==> config.mk <==
export PLATFORM = ihp-sg13g2
export DESIGN_NAME = prog_sequence_detector
export DESIGN_NICKNAME = d
export VERILOG_FILES = /design/src/rtl/prog_sequence_detector.sv
export SDC_FILE = /design/constraint.sdc
export NUM_CORES = 1
export LEC_CHECK = 0
export BUFFER_PORTS_ARGS = -buffer_cell sg13g2_buf_1
export CORE_AREA = 24 24 87 90
export DETAILED_ROUTE_END_ITERATION = 16
export DIE_AREA = 0 0 111 114
export GPL_ROUTABILITY_DRIVEN = 0
export PLACE_DENSITY_LB_ADDON = 0.15
export SYNTH_ARGS = -nofsm -noshare
export SYNTH_HDL_FRONTEND = slang
export SYNTH_SLANG_ARGS = --single-unit
==> constraint.sdc <==
create_clock -name clock -period 1 [get_ports clock]
set_input_delay 0 -clock clock [delete_from_list [all_inputs] [get_ports clock]]
set_output_delay 0 -clock clock [all_outputs]
set_load 0.1 [all_outputs]
==> src/rtl/prog_sequence_detector.sv <==
// prog_sequence_detector: loadable serial pattern detector with saturating match counter
module prog_sequence_detector #(
  parameter int PAT_LEN = 4,
  parameter int CNT_W   = 8,
  parameter int OVERLAP = 1
) (
  input  logic                             clock,
  input  logic                             resetn,
  input  logic                             load,
  input  logic [PAT_LEN-1:0]               pattern_in,
  input  logic                             w,
  input  logic                             valid,
  input  logic                             clear,
  output logic                             armed,
  output logic                             match,
  output logic [$clog2(PAT_LEN+1)-1:0]     fill,
  output logic [CNT_W-1:0]                 match_count
);
  localparam int FW = $clog2(PAT_LEN+1);
  localparam logic [FW-1:0] FULL = FW'(PAT_LEN);
  typedef enum logic {UNLOADED, RUN} state_t;
  state_t state, state_nx;
  logic [PAT_LEN-1:0] pattern, history, hist_nx;
  logic [FW-1:0] fill_inc;
  logic sample, hit;
  always_comb begin
    state_nx = load ? RUN : state;
    sample   = (state == RUN) && valid && !load;
    hist_nx  = {history[PAT_LEN-2:0], w};
    fill_inc = (fill == FULL) ? fill : fill + 1'b1;
    hit      = sample && (fill_inc == FULL) && (hist_nx == pattern);
  end
  assign armed = (state == RUN);
  always_ff @(posedge clock) begin
    if (!resetn) begin
      state       <= UNLOADED;
      pattern     <= '0;
      history     <= '0;
      fill        <= '0;
      match       <= 1'b0;
      match_count <= '0;
    end else begin
      state <= state_nx;
      match <= hit;
      if (load) begin
        pattern <= pattern_in;
        history <= '0;
        fill    <= '0;
      end else if (sample) begin
        history <= hist_nx;
        // non-overlapping mode restarts the fill so consumed bits cannot match again
        fill    <= (hit && OVERLAP == 0) ? '0 : fill_inc;
      end
      match_count <= clear ? '0 : (hit && !(&match_count)) ? match_count + 1'b1 : match_count;
    end
  end
endmodule

==> flow_summary.html, run 1 <==
<table>
<tr><th>Metric</th><th>Value</th></tr>
<tr><th colspan="2">Outcome</th></tr>
<tr><td>Result of the run</td><td>finished, violations left</td></tr>
<tr><td>Failing checks</td><td>negative setup slack</td></tr>
<tr><th colspan="2">Critical path</th></tr>
<tr><td>Sort of element at the start of the critical path</td><td>register</td></tr>
<tr><td>Cell with the most instances on the worst path</td><td>sg13g2_nand3_1</td></tr>
<tr><td>Worst path bufs/invs</td><td>0</td></tr>
<tr><td>Required time of the critical path</td><td>1.08 ns</td></tr>
<tr><td>Maximum fanout along the worst path</td><td>6</td></tr>
<tr><td>Crit path capture type</td><td>register</td></tr>
<tr><td>Critical path cell sequence</td><td>xnor2_1 -&gt; nand3_1 -&gt; nor3_2 -&gt; nand3_1 -&gt; mux2_1</td></tr>
<tr><td>Slowest stage cell on the critical path</td><td>sg13g2_dfrbpq_2</td></tr>
<tr><td>Worst r2r src</td><td>pattern[0]$_SDFFE_PN0P_</td></tr>
<tr><td>Dominant delay contributor by cell family on the critical path</td><td>simple AND/OR/NAND/NOR gates</td></tr>
<tr><td>Arrival time at the worst endpoint</td><td>1.15 ns</td></tr>
<tr><td>Critical path startpoint</td><td>pattern[0]$_SDFFE_PN0P_</td></tr>
<tr><td>Max stage delay on crit path</td><td>0.21 ns</td></tr>
<tr><td>Setup Crit Path Kind</td><td>register to register</td></tr>
<tr><th colspan="2">Global route</th></tr>
<tr><td>Wire length of the first global-routing pass</td><td>5620 um</td></tr>
<tr><td>Total Routing Usage GR</td><td>4.06%</td></tr>
<tr><td>Global route overflow</td><td>0</td></tr>
<tr><td>Maximum number of pins on one net before global-route repair</td><td>9</td></tr>
<tr><td>Initial antenna violation count</td><td>0</td></tr>
<tr><td>Number of global-route vias before repair</td><td>980</td></tr>
<tr><th colspan="2">Cells and area</th></tr>
<tr><td>Post-layout util</td><td>65.1%</td></tr>
<tr><td>Final cell count without fillers</td><td>182</td></tr>
<tr><td>Number of antenna repair diodes</td><td>0</td></tr>
<tr><td>Multi-input gate area</td><td>813 um^2</td></tr>
<tr><td>Share of layout cells above drive strength 1</td><td>19.2%</td></tr>
<tr><td>P&amp;R area growth vs syn</td><td>34.6%</td></tr>
<tr><td>Layout Nets</td><td>191</td></tr>
<tr><td>Combined flip-flop and latch cell area</td><td>1000 um^2</td></tr>
<tr><td>Number of filler cells placed in the layout</td><td>199</td></tr>
<tr><th colspan="2">Power and ir drop</th></tr>
<tr><td>Net switching power</td><td>0.239 mW</td></tr>
<tr><td>Power density of the placed cells</td><td>609 nW/um^2</td></tr>
<tr><td>Share of total power in sequential cells</td><td>72.9%</td></tr>
<tr><td>Clock power share</td><td>20.5%</td></tr>
<tr><td>Leakage</td><td>93.7 nW</td></tr>
<tr><td>Switch share</td><td>15.9%</td></tr>
<tr><td>Comb power frac</td><td>6.5%</td></tr>
<tr><td>Internal power summed over all cells</td><td>1.27 mW</td></tr>
<tr><td>Max VDD drop</td><td>4270 uV</td></tr>
<tr><th colspan="2">Synth</th></tr>
<tr><td>Number of synthesis warnings</td><td>1</td></tr>
<tr><td>Cell area after synthesis</td><td>1840 um^2</td></tr>
<tr><td>Synth area leader</td><td>sg13g2_dfrbpq_1</td></tr>
<tr><td>Distinct cells, synth</td><td>28</td></tr>
<tr><td>Most numerous cell in the Yosys netlist</td><td>sg13g2_dfrbpq_1</td></tr>
<tr><td>Count of state elements after synthesis</td><td>20</td></tr>
<tr><td>Top cells by area in the synthesized netlist</td><td>sg13g2_dfrbpq_1 53%, sg13g2_mux2_1 5.9%, sg13g2_and2_1 4.4%</td></tr>
<tr><td>Commonest cells in the synthesized netlist</td><td>20 x sg13g2_dfrbpq_1, 9 x sg13g2_and2_1, 9 x sg13g2_nand2_1, 8 x sg13g2_a21oi_1</td></tr>
<tr><td>Fraction of the yosys area taken by sequential cells</td><td>53.3%</td></tr>
<tr><td>Most common flop cell mapped by yosys</td><td>sg13g2_dfrbpq_1</td></tr>
<tr><td>Syn Area/Cell</td><td>17.7 um^2</td></tr>
<tr><td>Area share of the largest cell type after synthesis</td><td>53.3%</td></tr>
<tr><td>Cells after synthesis</td><td>104</td></tr>
<tr><th colspan="2">Clock network</th></tr>
<tr><td>Maximum buffer depth of the clock tree</td><td>2</td></tr>
<tr><td>Number of levels in the clock H-tree</td><td>2</td></tr>
<tr><td>CTS tree</td><td>done</td></tr>
<tr><td>Insertion delay to the later sink of the worst-skew pair</td><td>0.20 ns</td></tr>
<tr><td>CTS root buffer</td><td>sg13g2_buf_2</td></tr>
<tr><td>TritonCTS Buffers</td><td>5</td></tr>
<tr><td>Number of clock sinks</td><td>20</td></tr>
<tr><td>Clock-pin slew on the worst setup and hold paths</td><td>0.07 ns</td></tr>
<tr><th colspan="2">STA</th></tr>
<tr><td>Max-slew headroom</td><td>83.1%</td></tr>
<tr><td>Part of the cycle the worst path needs</td><td>107%</td></tr>
<tr><td>Number of pins with negative max-slew slack in the final report</td><td>0</td></tr>
<tr><td>Clock tree skew after final layout</td><td>0.0108 ns</td></tr>
<tr><td>Max-fanout violation count</td><td>0</td></tr>
<tr><td>Peak Freq</td><td>0.934 GHz</td></tr>
<tr><td>Transition at the pin with the smallest max-transition slack</td><td>0.423 ns</td></tr>
<tr><td>Hold violation count in the final report</td><td>0</td></tr>
<tr><td>Unrepaired setup endpoints after global routing</td><td>true</td></tr>
<tr><td># setup viols final</td><td>7</td></tr>
<tr><td>Minimum period implied by the final worst setup slack</td><td>1.07 ns</td></tr>
<tr><td>Post-route setup slack</td><td>-0.0709 ns</td></tr>
<tr><td>Total Neg Setup Slack</td><td>-0.348 ns</td></tr>
<tr><th colspan="2">Place</th></tr>
<tr><td>Worst setup slack before clock tree synthesis</td><td>-0.0523 ns</td></tr>
<tr><td>Quantity of I/O buffers inserted on ports</td><td>22</td></tr>
<tr><td>Final HPWL from detailed placement</td><td>2720 um</td></tr>
<tr><td>Placed instance count</td><td>169</td></tr>
<tr><th colspan="2">Routing</th></tr>
<tr><td>Metal4 wire length</td><td>51 um</td></tr>
<tr><td>Post-detailed-route via-to-cell ratio</td><td>4.95</td></tr>
<tr><td>Average wire per standard cell</td><td>18.6 um</td></tr>
<tr><td>Via count</td><td>900</td></tr>
<tr><td>DR iter-0 viols</td><td>50</td></tr>
<tr><td>Antenna-violating nets left</td><td>0</td></tr>
<tr><td>DRC</td><td>0</td></tr>
<tr><td>First-pass iteration count of the detailed router</td><td>4</td></tr>
<tr><td>Wl on Metal2</td><td>1870 um</td></tr>
<tr><td>Metal3 wirelength from detailed routing</td><td>1460 um</td></tr>
<tr><td>Detailed-route wire length</td><td>3380 um</td></tr>
<tr><th colspan="2">Worst hold path</th></tr>
<tr><td>Startpoint of the worst hold path</td><td>pattern_in[1]</td></tr>
<tr><td>Worst hold path type</td><td>primary input to register</td></tr>
<tr><th colspan="2">Floorplanning</th></tr>
<tr><td>Die extent in y</td><td>114 um</td></tr>
<tr><td>Total die area</td><td>12700 um^2</td></tr>
<tr><td>Starting Density</td><td>48.4%</td></tr>
<tr><td>Width of the chip</td><td>111 um</td></tr>
<tr><td>Std cell rows</td><td>16</td></tr>
<tr><td>Tapcells inserted</td><td>0</td></tr>
<tr><td>Placeable core region</td><td>3800 um^2</td></tr>
<tr><td>I/O pin count</td><td>23</td></tr>
<tr><th colspan="2">Job</th></tr>
<tr><td>Max Cap Viol</td><td>0</td></tr>
</table>
[placed cells by master (no fill, tap or decap), types with 2 or more instances in the layout]
cell,instances
sg13g2_dfrbpq_2,13
sg13g2_tiehi,20
sg13g2_and2_1,9
sg13g2_xor2_1,2
sg13g2_nor3_2,2
sg13g2_inv_1,5
sg13g2_xnor2_1,5
sg13g2_a21oi_1,7
sg13g2_and4_1,2
sg13g2_mux2_1,6
sg13g2_nor3_1,2
sg13g2_dfrbpq_1,7
sg13g2_nor2_1,7
sg13g2_nand2_1,9
sg13g2_buf_1,45
sg13g2_buf_2,16
sg13g2_nor2b_1,3
sg13g2_nand3_1,7
sg13g2_nand2b_1,2
sg13g2_o21ai_1,2
[kinds of logic after synthesis]
logic type      Yosys count  synth area share, %
flops                    20                 53.3
buf+inv                   8                 3.65
mux                       6                 5.92
other cells               1                0.394
simple gates             49                 24.3
xor+xnor                  7                 5.52
compound gates           13                 7.00
[worst register-to-register path, stage by stage, from the launching register on]
cell             delay, ns
sg13g2_dfrbpq_2       0.21
sg13g2_xnor2_1        0.09
sg13g2_nand3_1        0.14
sg13g2_nor3_2         0.20
sg13g2_nand3_1        0.16
sg13g2_mux2_1         0.16
[final cells by class]
class	instances	share of cell area [%]
inverters	5	1.10
clock buffers	8	2.71
multi-input cells	75	32.8
repair buffers	54	17.0
tie cells	20	5.86
flip-flops and latches	20	40.5
[registers in the layout, indices dropped and copies added, names as in the netlist]
name	flops
armed	1
fill	3
history	3
match	1
match_count	8
pattern	4
[layer usage]
layer / GRT usage, % / share of wire (%) / vias up
Metal1: - / - / 504
Metal2: 10.3 / 55 / 388
Metal3: 6.48 / 43 / 8
Metal4: 0 / 1.5 / 0
Metal5: 0 / 0 / -
[timing repair]
| action | in CTS | in global routing |
|---|---|---|
| hold buffers | 1 | 0 |
| resized for setup | 5 | 7 |
| setup buffers | 3 | 2 |
| gates cloned | 0 | 0 |
| hold endpoints to repair | 1 | 0 |
| setup endpoints to repair | 8 | 9 |
| pin swaps | 9 | 10 |
[final timing paths]
| path | to | slack [ns] | cells after the start |
|---|---|---|---|
| worst max-delay path | match_count[6]$_SDFFE_PP0P_ | -0.07 | 5 |
| worst min-delay path | pattern[1]$_SDFFE_PN0P_ | 0.05 | 3 |
| worst max register to register | match_count[6]$_SDFFE_PP0P_ | -0.07 | 5 |
| worst min register to register | match_count[7]$_SDFFE_PP0P_ | 0.35 | 2 |
[power by group through the flow]
stage / combinational (mW) / clock (mW) / sequential (mW)
floorplan: 0.0532 / 0 / 1.13
global placement: 0.0914 / 0 / 1.12
detailed placement: 0.0926 / 0 / 1.12
CTS: 0.0975 / 0.317 / 1.09
global route: 0.111 / 0.353 / 1.10
finish: 0.0986 / 0.310 / 1.10
[stage by stage]
step                hold slack [ns]  power (mW)  instance area (um^2)
CTS                          0.0532        1.51                  2450
detailed placement            0.212        1.21                  2320
finish                       0.0531        1.51                  2480
global route                 0.0508        1.56                  2480
global placement              0.199        1.21                  2320
floorplan                     0.104        1.18                  1990
Note: power is estimated with default switching activity, not from simulation.
==> run 2: changes to the inputs <==
ABC_AREA = 1   (was not set)
==> flow_summary.html, run 2 <==
<table>
<tr><th>Metric</th><th>Value</th></tr>
<tr><th colspan="2">Outcome</th></tr>
<tr><td>Result of the run</td><td>finished, violations left</td></tr>
<tr><td>Failing checks</td><td>negative setup slack</td></tr>
<tr><th colspan="2">Synth</th></tr>
<tr><td>Fraction of the yosys area taken by sequential cells</td><td>52.2% (-1.0 points)</td></tr>
<tr><td>Syn Area/Cell</td><td>15.1 um^2 (-14%)</td></tr>
<tr><td>Number of synthesis warnings</td><td>1 (unchanged)</td></tr>
<tr><td>Top cells by area in the synthesized netlist</td><td>sg13g2_dfrbpq_1 52%, sg13g2_a21oi_1 7.7%, sg13g2_nand2_1 7.0%</td></tr>
<tr><td>Synth area leader</td><td>sg13g2_dfrbpq_1</td></tr>
<tr><td>Most numerous cell in the Yosys netlist</td><td>sg13g2_dfrbpq_1</td></tr>
<tr><td>Area share of the largest cell type after synthesis</td><td>52.2% (-1.0 points)</td></tr>
<tr><td>Count of state elements after synthesis</td><td>20 (unchanged)</td></tr>
<tr><td>Commonest cells in the synthesized netlist</td><td>20 x sg13g2_dfrbpq_1, 18 x sg13g2_inv_1, 18 x sg13g2_nand2_1, 16 x sg13g2_a21oi_1</td></tr>
<tr><td>Most common flop cell mapped by yosys</td><td>sg13g2_dfrbpq_1</td></tr>
<tr><td>Distinct cells, synth</td><td>20 (-29%)</td></tr>
<tr><td>Cells after synthesis</td><td>124 (+19%)</td></tr>
<tr><td>Cell area after synthesis</td><td>1880 um^2 (+2.0%)</td></tr>
<tr><th colspan="2">Routing</th></tr>
<tr><td>Antenna-violating nets left</td><td>0 (unchanged)</td></tr>
<tr><td>Detailed-route wire length</td><td>3560 um (+5.2%)</td></tr>
<tr><td>Post-detailed-route via-to-cell ratio</td><td>4.76 (-3.7%)</td></tr>
<tr><td>DR iter-0 viols</td><td>60 (+20%)</td></tr>
<tr><td>DRC</td><td>0 (unchanged)</td></tr>
<tr><td>First-pass iteration count of the detailed router</td><td>4 (unchanged)</td></tr>
<tr><td>Average wire per standard cell</td><td>18.0 um (-3.3%)</td></tr>
<tr><td>Via count</td><td>943 (+4.8%)</td></tr>
<tr><th colspan="2">STA</th></tr>
<tr><td>Transition at the pin with the smallest max-transition slack</td><td>0.422 ns (-0.000730 ns)</td></tr>
<tr><td>Number of pins with negative max-slew slack in the final report</td><td>0 (unchanged)</td></tr>
<tr><td>Unrepaired setup endpoints after global routing</td><td>true</td></tr>
<tr><td>Max-slew headroom</td><td>83.2% (about the same)</td></tr>
<tr><td># setup viols final</td><td>9 (+2)</td></tr>
<tr><td>Clock tree skew after final layout</td><td>0.0130 ns (+0.00216 ns)</td></tr>
<tr><td>Total Neg Setup Slack</td><td>-0.510 ns (-0.162 ns)</td></tr>
<tr><td>Hold violation count in the final report</td><td>0 (unchanged)</td></tr>
<tr><td>Max-fanout violation count</td><td>0 (unchanged)</td></tr>
<tr><td>Part of the cycle the worst path needs</td><td>110% (+3.2 points)</td></tr>
<tr><td>Post-route setup slack</td><td>-0.102 ns (-0.0316 ns)</td></tr>
<tr><td>Minimum period implied by the final worst setup slack</td><td>1.10 ns (+0.0316 ns)</td></tr>
<tr><td>Peak Freq</td><td>0.907 GHz (-2.9%)</td></tr>
<tr><th colspan="2">Cells and area</th></tr>
<tr><td>Number of filler cells placed in the layout</td><td>195 (-2.0%)</td></tr>
<tr><td>Number of antenna repair diodes</td><td>0 (unchanged)</td></tr>
<tr><td>Multi-input gate area</td><td>786 um^2 (-3.3%)</td></tr>
<tr><td>Most frequent cells in the layout</td><td>37 x sg13g2_buf_1, 20 x sg13g2_tiehi, 17 x sg13g2_inv_1</td></tr>
<tr><td>Combined flip-flop and latch cell area</td><td>996 um^2 (-0.72%)</td></tr>
<tr><td>Layout Nets</td><td>208 (+8.9%)</td></tr>
<tr><td>Register name with the most flops</td><td>match_count</td></tr>
<tr><td>Share of layout cells above drive strength 1</td><td>17.7% (-1.6 points)</td></tr>
<tr><td>Max reg flops</td><td>8 (unchanged)</td></tr>
<tr><td>Most common cell after layout, fill and taps aside</td><td>sg13g2_buf_1</td></tr>
<tr><td>Largest registers</td><td>match_count (8), pattern (4)</td></tr>
<tr><td>P&amp;R area growth vs syn</td><td>34.6% (about the same)</td></tr>
<tr><td>Total non-filler cell area in the finished layout</td><td>2530 um^2 (+2.0%)</td></tr>
<tr><td>Final cell count without fillers</td><td>198 (+8.8%)</td></tr>
<tr><th colspan="2">Critical path</th></tr>
<tr><td>Slowest stage cell on the critical path</td><td>sg13g2_dfrbpq_2</td></tr>
<tr><td>Maximum fanout along the worst path</td><td>5 (-1)</td></tr>
<tr><td>Dominant delay contributor by cell family on the critical path</td><td>simple AND/OR/NAND/NOR gates</td></tr>
<tr><td>Arrival time at the worst endpoint</td><td>1.19 ns (+0.04 ns)</td></tr>
<tr><td>Critical path cell sequence</td><td>xnor2_1 -&gt; nand2_1 -&gt; nor2b_1 -&gt; nand2_1 -&gt; nor2b_1 -&gt; buf_2 -&gt; nand2_2 -&gt; buf_1 -&gt; nand2_2 -&gt; a21oi_1</td></tr>
<tr><td>Required time of the critical path</td><td>1.09 ns (about the same)</td></tr>
<tr><td>R2r setup slk</td><td>-0.10 ns (-0.03 ns)</td></tr>
<tr><td>Crit path capture type</td><td>register</td></tr>
<tr><td>Max stage delay on crit path</td><td>0.23 ns (+0.02 ns)</td></tr>
<tr><td>Worst path bufs/invs</td><td>2 (+2)</td></tr>
<tr><td>Sort of element at the start of the critical path</td><td>register</td></tr>
<tr><td>Setup Crit Path Kind</td><td>register to register</td></tr>
<tr><th colspan="2">Floorplanning</th></tr>
<tr><td>Std cell rows</td><td>16 (unchanged)</td></tr>
<tr><td>Total die area</td><td>12700 um^2 (unchanged)</td></tr>
<tr><td>Starting Density</td><td>49.3% (+0.95 points)</td></tr>
<tr><td>I/O pin count</td><td>23 (unchanged)</td></tr>
<tr><td>Width of the chip</td><td>111 um (unchanged)</td></tr>
<tr><td>Die extent in y</td><td>114 um (unchanged)</td></tr>
<tr><td>Placeable core region</td><td>3800 um^2 (unchanged)</td></tr>
<tr><td>Tapcells inserted</td><td>0 (unchanged)</td></tr>
<tr><th colspan="2">Power and ir drop</th></tr>
<tr><td>Leakage</td><td>92.2 nW (-1.7%)</td></tr>
<tr><td>Power density of the placed cells</td><td>594 nW/um^2 (-2.4%)</td></tr>
<tr><td>Max VDD drop</td><td>6670 uV (+56%)</td></tr>
<tr><td>Overall power of the completed layout</td><td>1.50 mW (-0.47%)</td></tr>
<tr><th colspan="2">Global route</th></tr>
<tr><td>Total Routing Usage GR</td><td>4.26% (+0.21 points)</td></tr>
<tr><td>Maximum number of pins on one net before global-route repair</td><td>9 (unchanged)</td></tr>
<tr><td>Global route overflow</td><td>0 (unchanged)</td></tr>
<tr><td>Number of global-route vias before repair</td><td>1021 (+4.2%)</td></tr>
<tr><td>Wire length of the first global-routing pass</td><td>5920 um (+5.2%)</td></tr>
<tr><td>Initial antenna violation count</td><td>0 (unchanged)</td></tr>
<tr><th colspan="2">Place</th></tr>
<tr><td>Worst setup slack before clock tree synthesis</td><td>-0.0484 ns (+0.00387 ns)</td></tr>
<tr><td>Final HPWL from detailed placement</td><td>2760 um (+1.7%)</td></tr>
<tr><td>Placed instance count</td><td>176 (+4.1%)</td></tr>
<tr><td>Quantity of I/O buffers inserted on ports</td><td>22 (unchanged)</td></tr>
<tr><td>Dpl cell area</td><td>2300 um^2 (-1.1%)</td></tr>
<tr><th colspan="2">Clock network</th></tr>
<tr><td>Number of levels in the clock H-tree</td><td>2 (unchanged)</td></tr>
<tr><td>Number of clock sinks</td><td>20 (unchanged)</td></tr>
<tr><td>TritonCTS Buffers</td><td>5 (unchanged)</td></tr>
<tr><td>Clock-pin slew on the worst setup and hold paths</td><td>0.07 ns (about the same)</td></tr>
<tr><td>Insertion delay to the later sink of the worst-skew pair</td><td>0.20 ns (about the same)</td></tr>
<tr><td>CTS tree</td><td>done</td></tr>
<tr><td>Maximum buffer depth of the clock tree</td><td>2 (unchanged)</td></tr>
<tr><td>CTS root buffer</td><td>sg13g2_buf_2</td></tr>
<tr><th colspan="2">Job</th></tr>
<tr><td>Max Cap Viol</td><td>0 (unchanged)</td></tr>
<tr><th colspan="2">Worst hold path</th></tr>
<tr><td>Worst hold path type</td><td>primary input to register</td></tr>
</table>
==> run 2: kinds of logic (layout without fill, tap and decap cells) <==
kind of cell	Yosys count	in the layout	share of synthesized area [%]
AO/OA/AOI/OAI	25	25	12.1
XOR/XNOR	10	10	7.74
buffers and inverters	21	76	6.87
flip-flops	20	20	52.2
other	1	20	0.387
AND/OR/NAND/NOR	47	47	20.7
==> run 2: tightest hold or removal path, stage by stage <==
cell and delay, ns:
sg13g2_buf_1 0.05, sg13g2_nor2_1 0.07, sg13g2_nand2_1 0.05, sg13g2_nor2b_1 0.03
==> run 2: layout make-up <==
cell class | instances | share of cell area, %
clock buffers | 7 | 2.37
inverters | 19 | 4.24
multi-input cells | 82 | 31.1
flip-flops and latches | 20 | 39.4
tie cells | 20 | 5.75
repair buffers | 50 | 17.1
==> run 2: per-stage QoR <==
step / utilization (%) / hold slack, ns
finish: 66.4 / 0.0258
global route: 66.4 / 0.0289
CTS: 65.1 / 0.0237
detailed placement: 60.4 / 0.162
global placement: 60.4 / 0.164
floorplan: - / 0.0871
==> run 2: path summary, 6_finish.rpt <==
path | start | to | cells past startpoint
setup / recovery | fill[1]$_SDFFE_PP0P_ | match_count[4]$_SDFFE_PP0P_ | 10
hold / removal | clear | match_count[6]$_SDFFE_PP0P_ | 4
setup reg to reg | fill[1]$_SDFFE_PP0P_ | match_count[4]$_SDFFE_PP0P_ | 10
hold reg to reg | match_count[4]$_SDFFE_PP0P_ | match_count[4]$_SDFFE_PP0P_ | 2
==> run 2: routing by layer <==
metal	track usage, %	vias to the layer above	share of wire (%)	wire (um)
Metal5	0	-	0	0
Metal4	0	0	0.84	30
Metal3	6.82	9	45	1610
Metal2	10.8	398	54	1920
Metal1	-	536	-	-
==> run 2: where the power goes <==
group / internal, mW / switching, mW
combinational: 0.0402 / 0.0581
clock: 0.122 / 0.177
sequential: 1.10 / 0.00828
==> run 2: timing repair <==
item / CTS / global route
hold buffers: 5 / 0
pin swaps: 5 / 6
gates cloned: 0 / 0
setup buffers: 5 / 5
setup endpoints to repair: 8 / 9
resized for setup: 0 / 4
endpoints found under the hold margin: 5 / 0
==> run 3: changes to the inputs <==
GPL_TIMING_DRIVEN = 0   (was not set)
==> flow_summary.html, run 3 (synthesized netlist as in run 2, its figures left out) <==
<table>
<tr><th>Metric</th><th>Value</th></tr>
<tr><th colspan="2">Outcome</th></tr>
<tr><td>Result of the run</td><td>finished, violations left</td></tr>
<tr><td>Failing checks</td><td>negative setup slack</td></tr>
<tr><th colspan="2">Cells and area</th></tr>
<tr><td>Share of layout cells above drive strength 1</td><td>15.2% (-2.5 points)</td></tr>
<tr><td>Most frequent cells in the layout</td><td>46 x sg13g2_buf_1, 20 x sg13g2_tiehi, 17 x sg13g2_inv_1</td></tr>
<tr><td>Most common cell after layout, fill and taps aside</td><td>sg13g2_buf_1</td></tr>
<tr><td>Layout Nets</td><td>213 (+2.4%)</td></tr>
<tr><td>Final cell count without fillers</td><td>204 (+3.0%)</td></tr>
<tr><td>Number of antenna repair diodes</td><td>0 (unchanged)</td></tr>
<tr><td>Max reg flops</td><td>8 (unchanged)</td></tr>
<tr><td>Largest registers</td><td>match_count (8), pattern (4)</td></tr>
<tr><td>P&amp;R area growth vs syn</td><td>38.2%</td></tr>
<tr><td>Register name with the most flops</td><td>match_count</td></tr>
<tr><th colspan="2">Global route</th></tr>
<tr><td>Metal3 GRT Util</td><td>7.25% (+0.43 points)</td></tr>
<tr><td>Maximum number of pins on one net before global-route repair</td><td>9 (unchanged)</td></tr>
<tr><td>Metal4 track demand over resource in global routing</td><td>0% (unchanged)</td></tr>
<tr><td>Number of global-route vias before repair</td><td>977 (-4.3%)</td></tr>
<tr><td>Initial antenna violation count</td><td>0 (unchanged)</td></tr>
<tr><td>Total Routing Usage GR</td><td>4.43% (+0.16 points)</td></tr>
<tr><td>Global route overflow</td><td>0 (unchanged)</td></tr>
<tr><td>Metal2 track demand over resource in global routing</td><td>11.0% (+0.19 points)</td></tr>
<tr><td>Grt peak-use layer</td><td>Metal2</td></tr>
<tr><td>Wire length of the first global-routing pass</td><td>5950 um (+0.49%)</td></tr>
<tr><th colspan="2">STA</th></tr>
<tr><td>Peak Freq</td><td>0.916 GHz (+0.99%)</td></tr>
<tr><td>Hold violation count in the final report</td><td>0 (unchanged)</td></tr>
<tr><td>Number of pins with negative max-slew slack in the final report</td><td>0 (unchanged)</td></tr>
<tr><td># setup viols final</td><td>10 (+1)</td></tr>
<tr><td>Transition at the pin with the smallest max-transition slack</td><td>0.426 ns (+0.00390 ns)</td></tr>
<tr><td>Clock tree skew after final layout</td><td>0.00524 ns (-0.00775 ns)</td></tr>
<tr><td>Post-route setup slack</td><td>-0.0917 ns (+0.0108 ns)</td></tr>
<tr><td>Minimum period implied by the final worst setup slack</td><td>1.09 ns (-0.0108 ns)</td></tr>
<tr><td>Unrepaired setup endpoints after global routing</td><td>true</td></tr>
<tr><td>Part of the cycle the worst path needs</td><td>109% (-1.1 points)</td></tr>
<tr><td>Max-fanout violation count</td><td>0 (unchanged)</td></tr>
<tr><td>Max-slew headroom</td><td>83.0% (-0.16 points)</td></tr>
<tr><th colspan="2">Routing</th></tr>
<tr><td>Antenna-violating nets left</td><td>0 (unchanged)</td></tr>
<tr><td>First-pass iteration count of the detailed router</td><td>4 (unchanged)</td></tr>
<tr><td>Via count</td><td>998 (+5.8%)</td></tr>
<tr><td>DRC</td><td>0 (unchanged)</td></tr>
<tr><td>DR iter-0 viols</td><td>49 (-18%)</td></tr>
<tr><td>Average wire per standard cell</td><td>18.4 um (+2.6%)</td></tr>
<tr><td>Post-detailed-route via-to-cell ratio</td><td>4.89 (+2.7%)</td></tr>
<tr><td>Detailed-route wire length</td><td>3760 um (+5.7%)</td></tr>
<tr><th colspan="2">Critical path</th></tr>
<tr><td>Critical path cell sequence</td><td>xnor2_1 -&gt; nand2_1 -&gt; nor2b_1 -&gt; nand2_1 -&gt; nor2b_1 -&gt; buf_2 -&gt; buf_8 -&gt; nand3_1 -&gt; a21oi_1</td></tr>
<tr><td>Sort of element at the start of the critical path</td><td>register</td></tr>
<tr><td>Arrival time at the worst endpoint</td><td>1.16 ns (-0.03 ns)</td></tr>
<tr><td>Slowest stage cell on the critical path</td><td>sg13g2_dfrbpq_2</td></tr>
<tr><td>Maximum fanout along the worst path</td><td>8 (+3)</td></tr>
<tr><td>Crit path capture type</td><td>register</td></tr>
<tr><td>Required time of the critical path</td><td>1.07 ns (-0.02 ns)</td></tr>
<tr><td>Max stage delay on crit path</td><td>0.23 ns (about the same)</td></tr>
<tr><td>Register-to-Register Path Depth</td><td>9 (-1)</td></tr>
<tr><td>Setup Crit Path Kind</td><td>register to register</td></tr>
<tr><th colspan="2">Place</th></tr>
<tr><td>Quantity of I/O buffers inserted on ports</td><td>21 (-4.5%)</td></tr>
<tr><td>Final HPWL from detailed placement</td><td>2540 um (-8.1%)</td></tr>
<tr><td>Placed instance count</td><td>166 (-5.7%)</td></tr>
<tr><th colspan="2">Worst hold path</th></tr>
<tr><td>Hold depth</td><td>2 (-2)</td></tr>
<tr><td>Worst hold path type</td><td>primary input to register</td></tr>
<tr><th colspan="2">Power and ir drop</th></tr>
<tr><td>Overall power of the completed layout</td><td>1.52 mW (+1.0%)</td></tr>
<tr><td>Leakage</td><td>87.2 nW (-5.4%)</td></tr>
<tr><td>Max VDD drop</td><td>9030 uV (+35%)</td></tr>
<tr><td>Power density of the placed cells</td><td>585 nW/um^2 (-1.6%)</td></tr>
<tr><th colspan="2">Clock network</th></tr>
<tr><td>TritonCTS Buffers</td><td>5 (unchanged)</td></tr>
<tr><td>Number of levels in the clock H-tree</td><td>2 (unchanged)</td></tr>
<tr><td>Number of clock sinks</td><td>20 (unchanged)</td></tr>
<tr><td>Maximum buffer depth of the clock tree</td><td>2 (unchanged)</td></tr>
<tr><td>Insertion delay to the later sink of the worst-skew pair</td><td>0.20 ns (about the same)</td></tr>
<tr><td>CTS root buffer</td><td>sg13g2_buf_2</td></tr>
<tr><td>Clock-pin slew on the worst setup and hold paths</td><td>0.06 ns (about the same)</td></tr>
<tr><td>CTS tree</td><td>done</td></tr>
<tr><th colspan="2">Floorplanning</th></tr>
<tr><td>Std cell rows</td><td>16 (unchanged)</td></tr>
<tr><td>Tapcells inserted</td><td>0 (unchanged)</td></tr>
<tr><td>Width of the chip</td><td>111 um (unchanged)</td></tr>
<tr><td>I/O pin count</td><td>23 (unchanged)</td></tr>
<tr><td>Die extent in y</td><td>114 um (unchanged)</td></tr>
<tr><td>Starting Density</td><td>49.3% (unchanged)</td></tr>
<tr><td>Placeable core region</td><td>3800 um^2 (unchanged)</td></tr>
<tr><td>Total die area</td><td>12700 um^2 (unchanged)</td></tr>
<tr><th colspan="2">Job</th></tr>
<tr><td>Max Cap Viol</td><td>0 (unchanged)</td></tr>
</table>
run 3: worst paths after layout:
check | start | end | slack [ns]
worst max register to register | fill[1]$_SDFFE_PP0P_ | match_count[7]$_SDFFE_PP0P_ | -0.09
worst max-delay path | fill[1]$_SDFFE_PP0P_ | match_count[7]$_SDFFE_PP0P_ | -0.09
worst min register to register | armed$_SDFFE_PN0P_ | armed$_SDFFE_PN0P_ | 0.32
worst min-delay path | resetn | match$_SDFF_PN0_ | 0.02
run 3: layer usage:
layer   up-vias  part of all wire [%]  routed length (um)
Metal1      551                     -                   -
Metal2      427                    53                2000
Metal3       20                    45                1680
Metal4        0                   2.1                  79
Metal5        -                     0                   0
run 3: metrics by stage:
step | setup WS, ns | TNS [ns] | utilization (%) | hold WS, ns | cell area [um^2]
CTS | -0.0992 | -0.460 | 67.1 | 0.000958 | 2550
global route | -0.224 | -1.64 | 68.2 | 0.000789 | 2590
floorplan | -0.304 | -2.05 | - | 0.0871 | 2040
detailed placement | -0.300 | -2.22 | 58.1 | 0.175 | 2210
finish | -0.0917 | -0.507 | 68.2 | 0.0235 | 2590
global placement | -0.279 | -1.70 | 57.7 | 0.160 | 2200
run 3: where the power goes:
| part | internal [mW] | switching [mW] |
|---|---|---|
| clock network | 0.133 | 0.175 |
| registers | 1.10 | 0.00889 |
| logic | 0.0447 | 0.0590 |
run 3: cell type report:
type | instances | area (um^2)
fillers | 194 | 1210
flip-flops and latches | 20 | 996
multi-input cells | 82 | 787
repair buffers | 53 | 466
tie cells | 20 | 145
inverters | 19 | 107
clock buffers | 8 | 67.1
plain buffers | 2 | 23.6
run 3: what timing repair did:
action	CTS	global route
hold buffers	5	1
endpoints found under the setup margin	9	10
pin swaps	11	6
setup buffers	21	4
hold endpoints to repair	5	1
resized for setup	7	2
run 3: worst max-delay path, delay by kind of cell (launching register included):
kind	cells	cell delay, ns
simple gates	5	0.35
flops	1	0.23
buf+inv	2	0.19
xor+xnor	1	0.12
compound gates	1	0.09
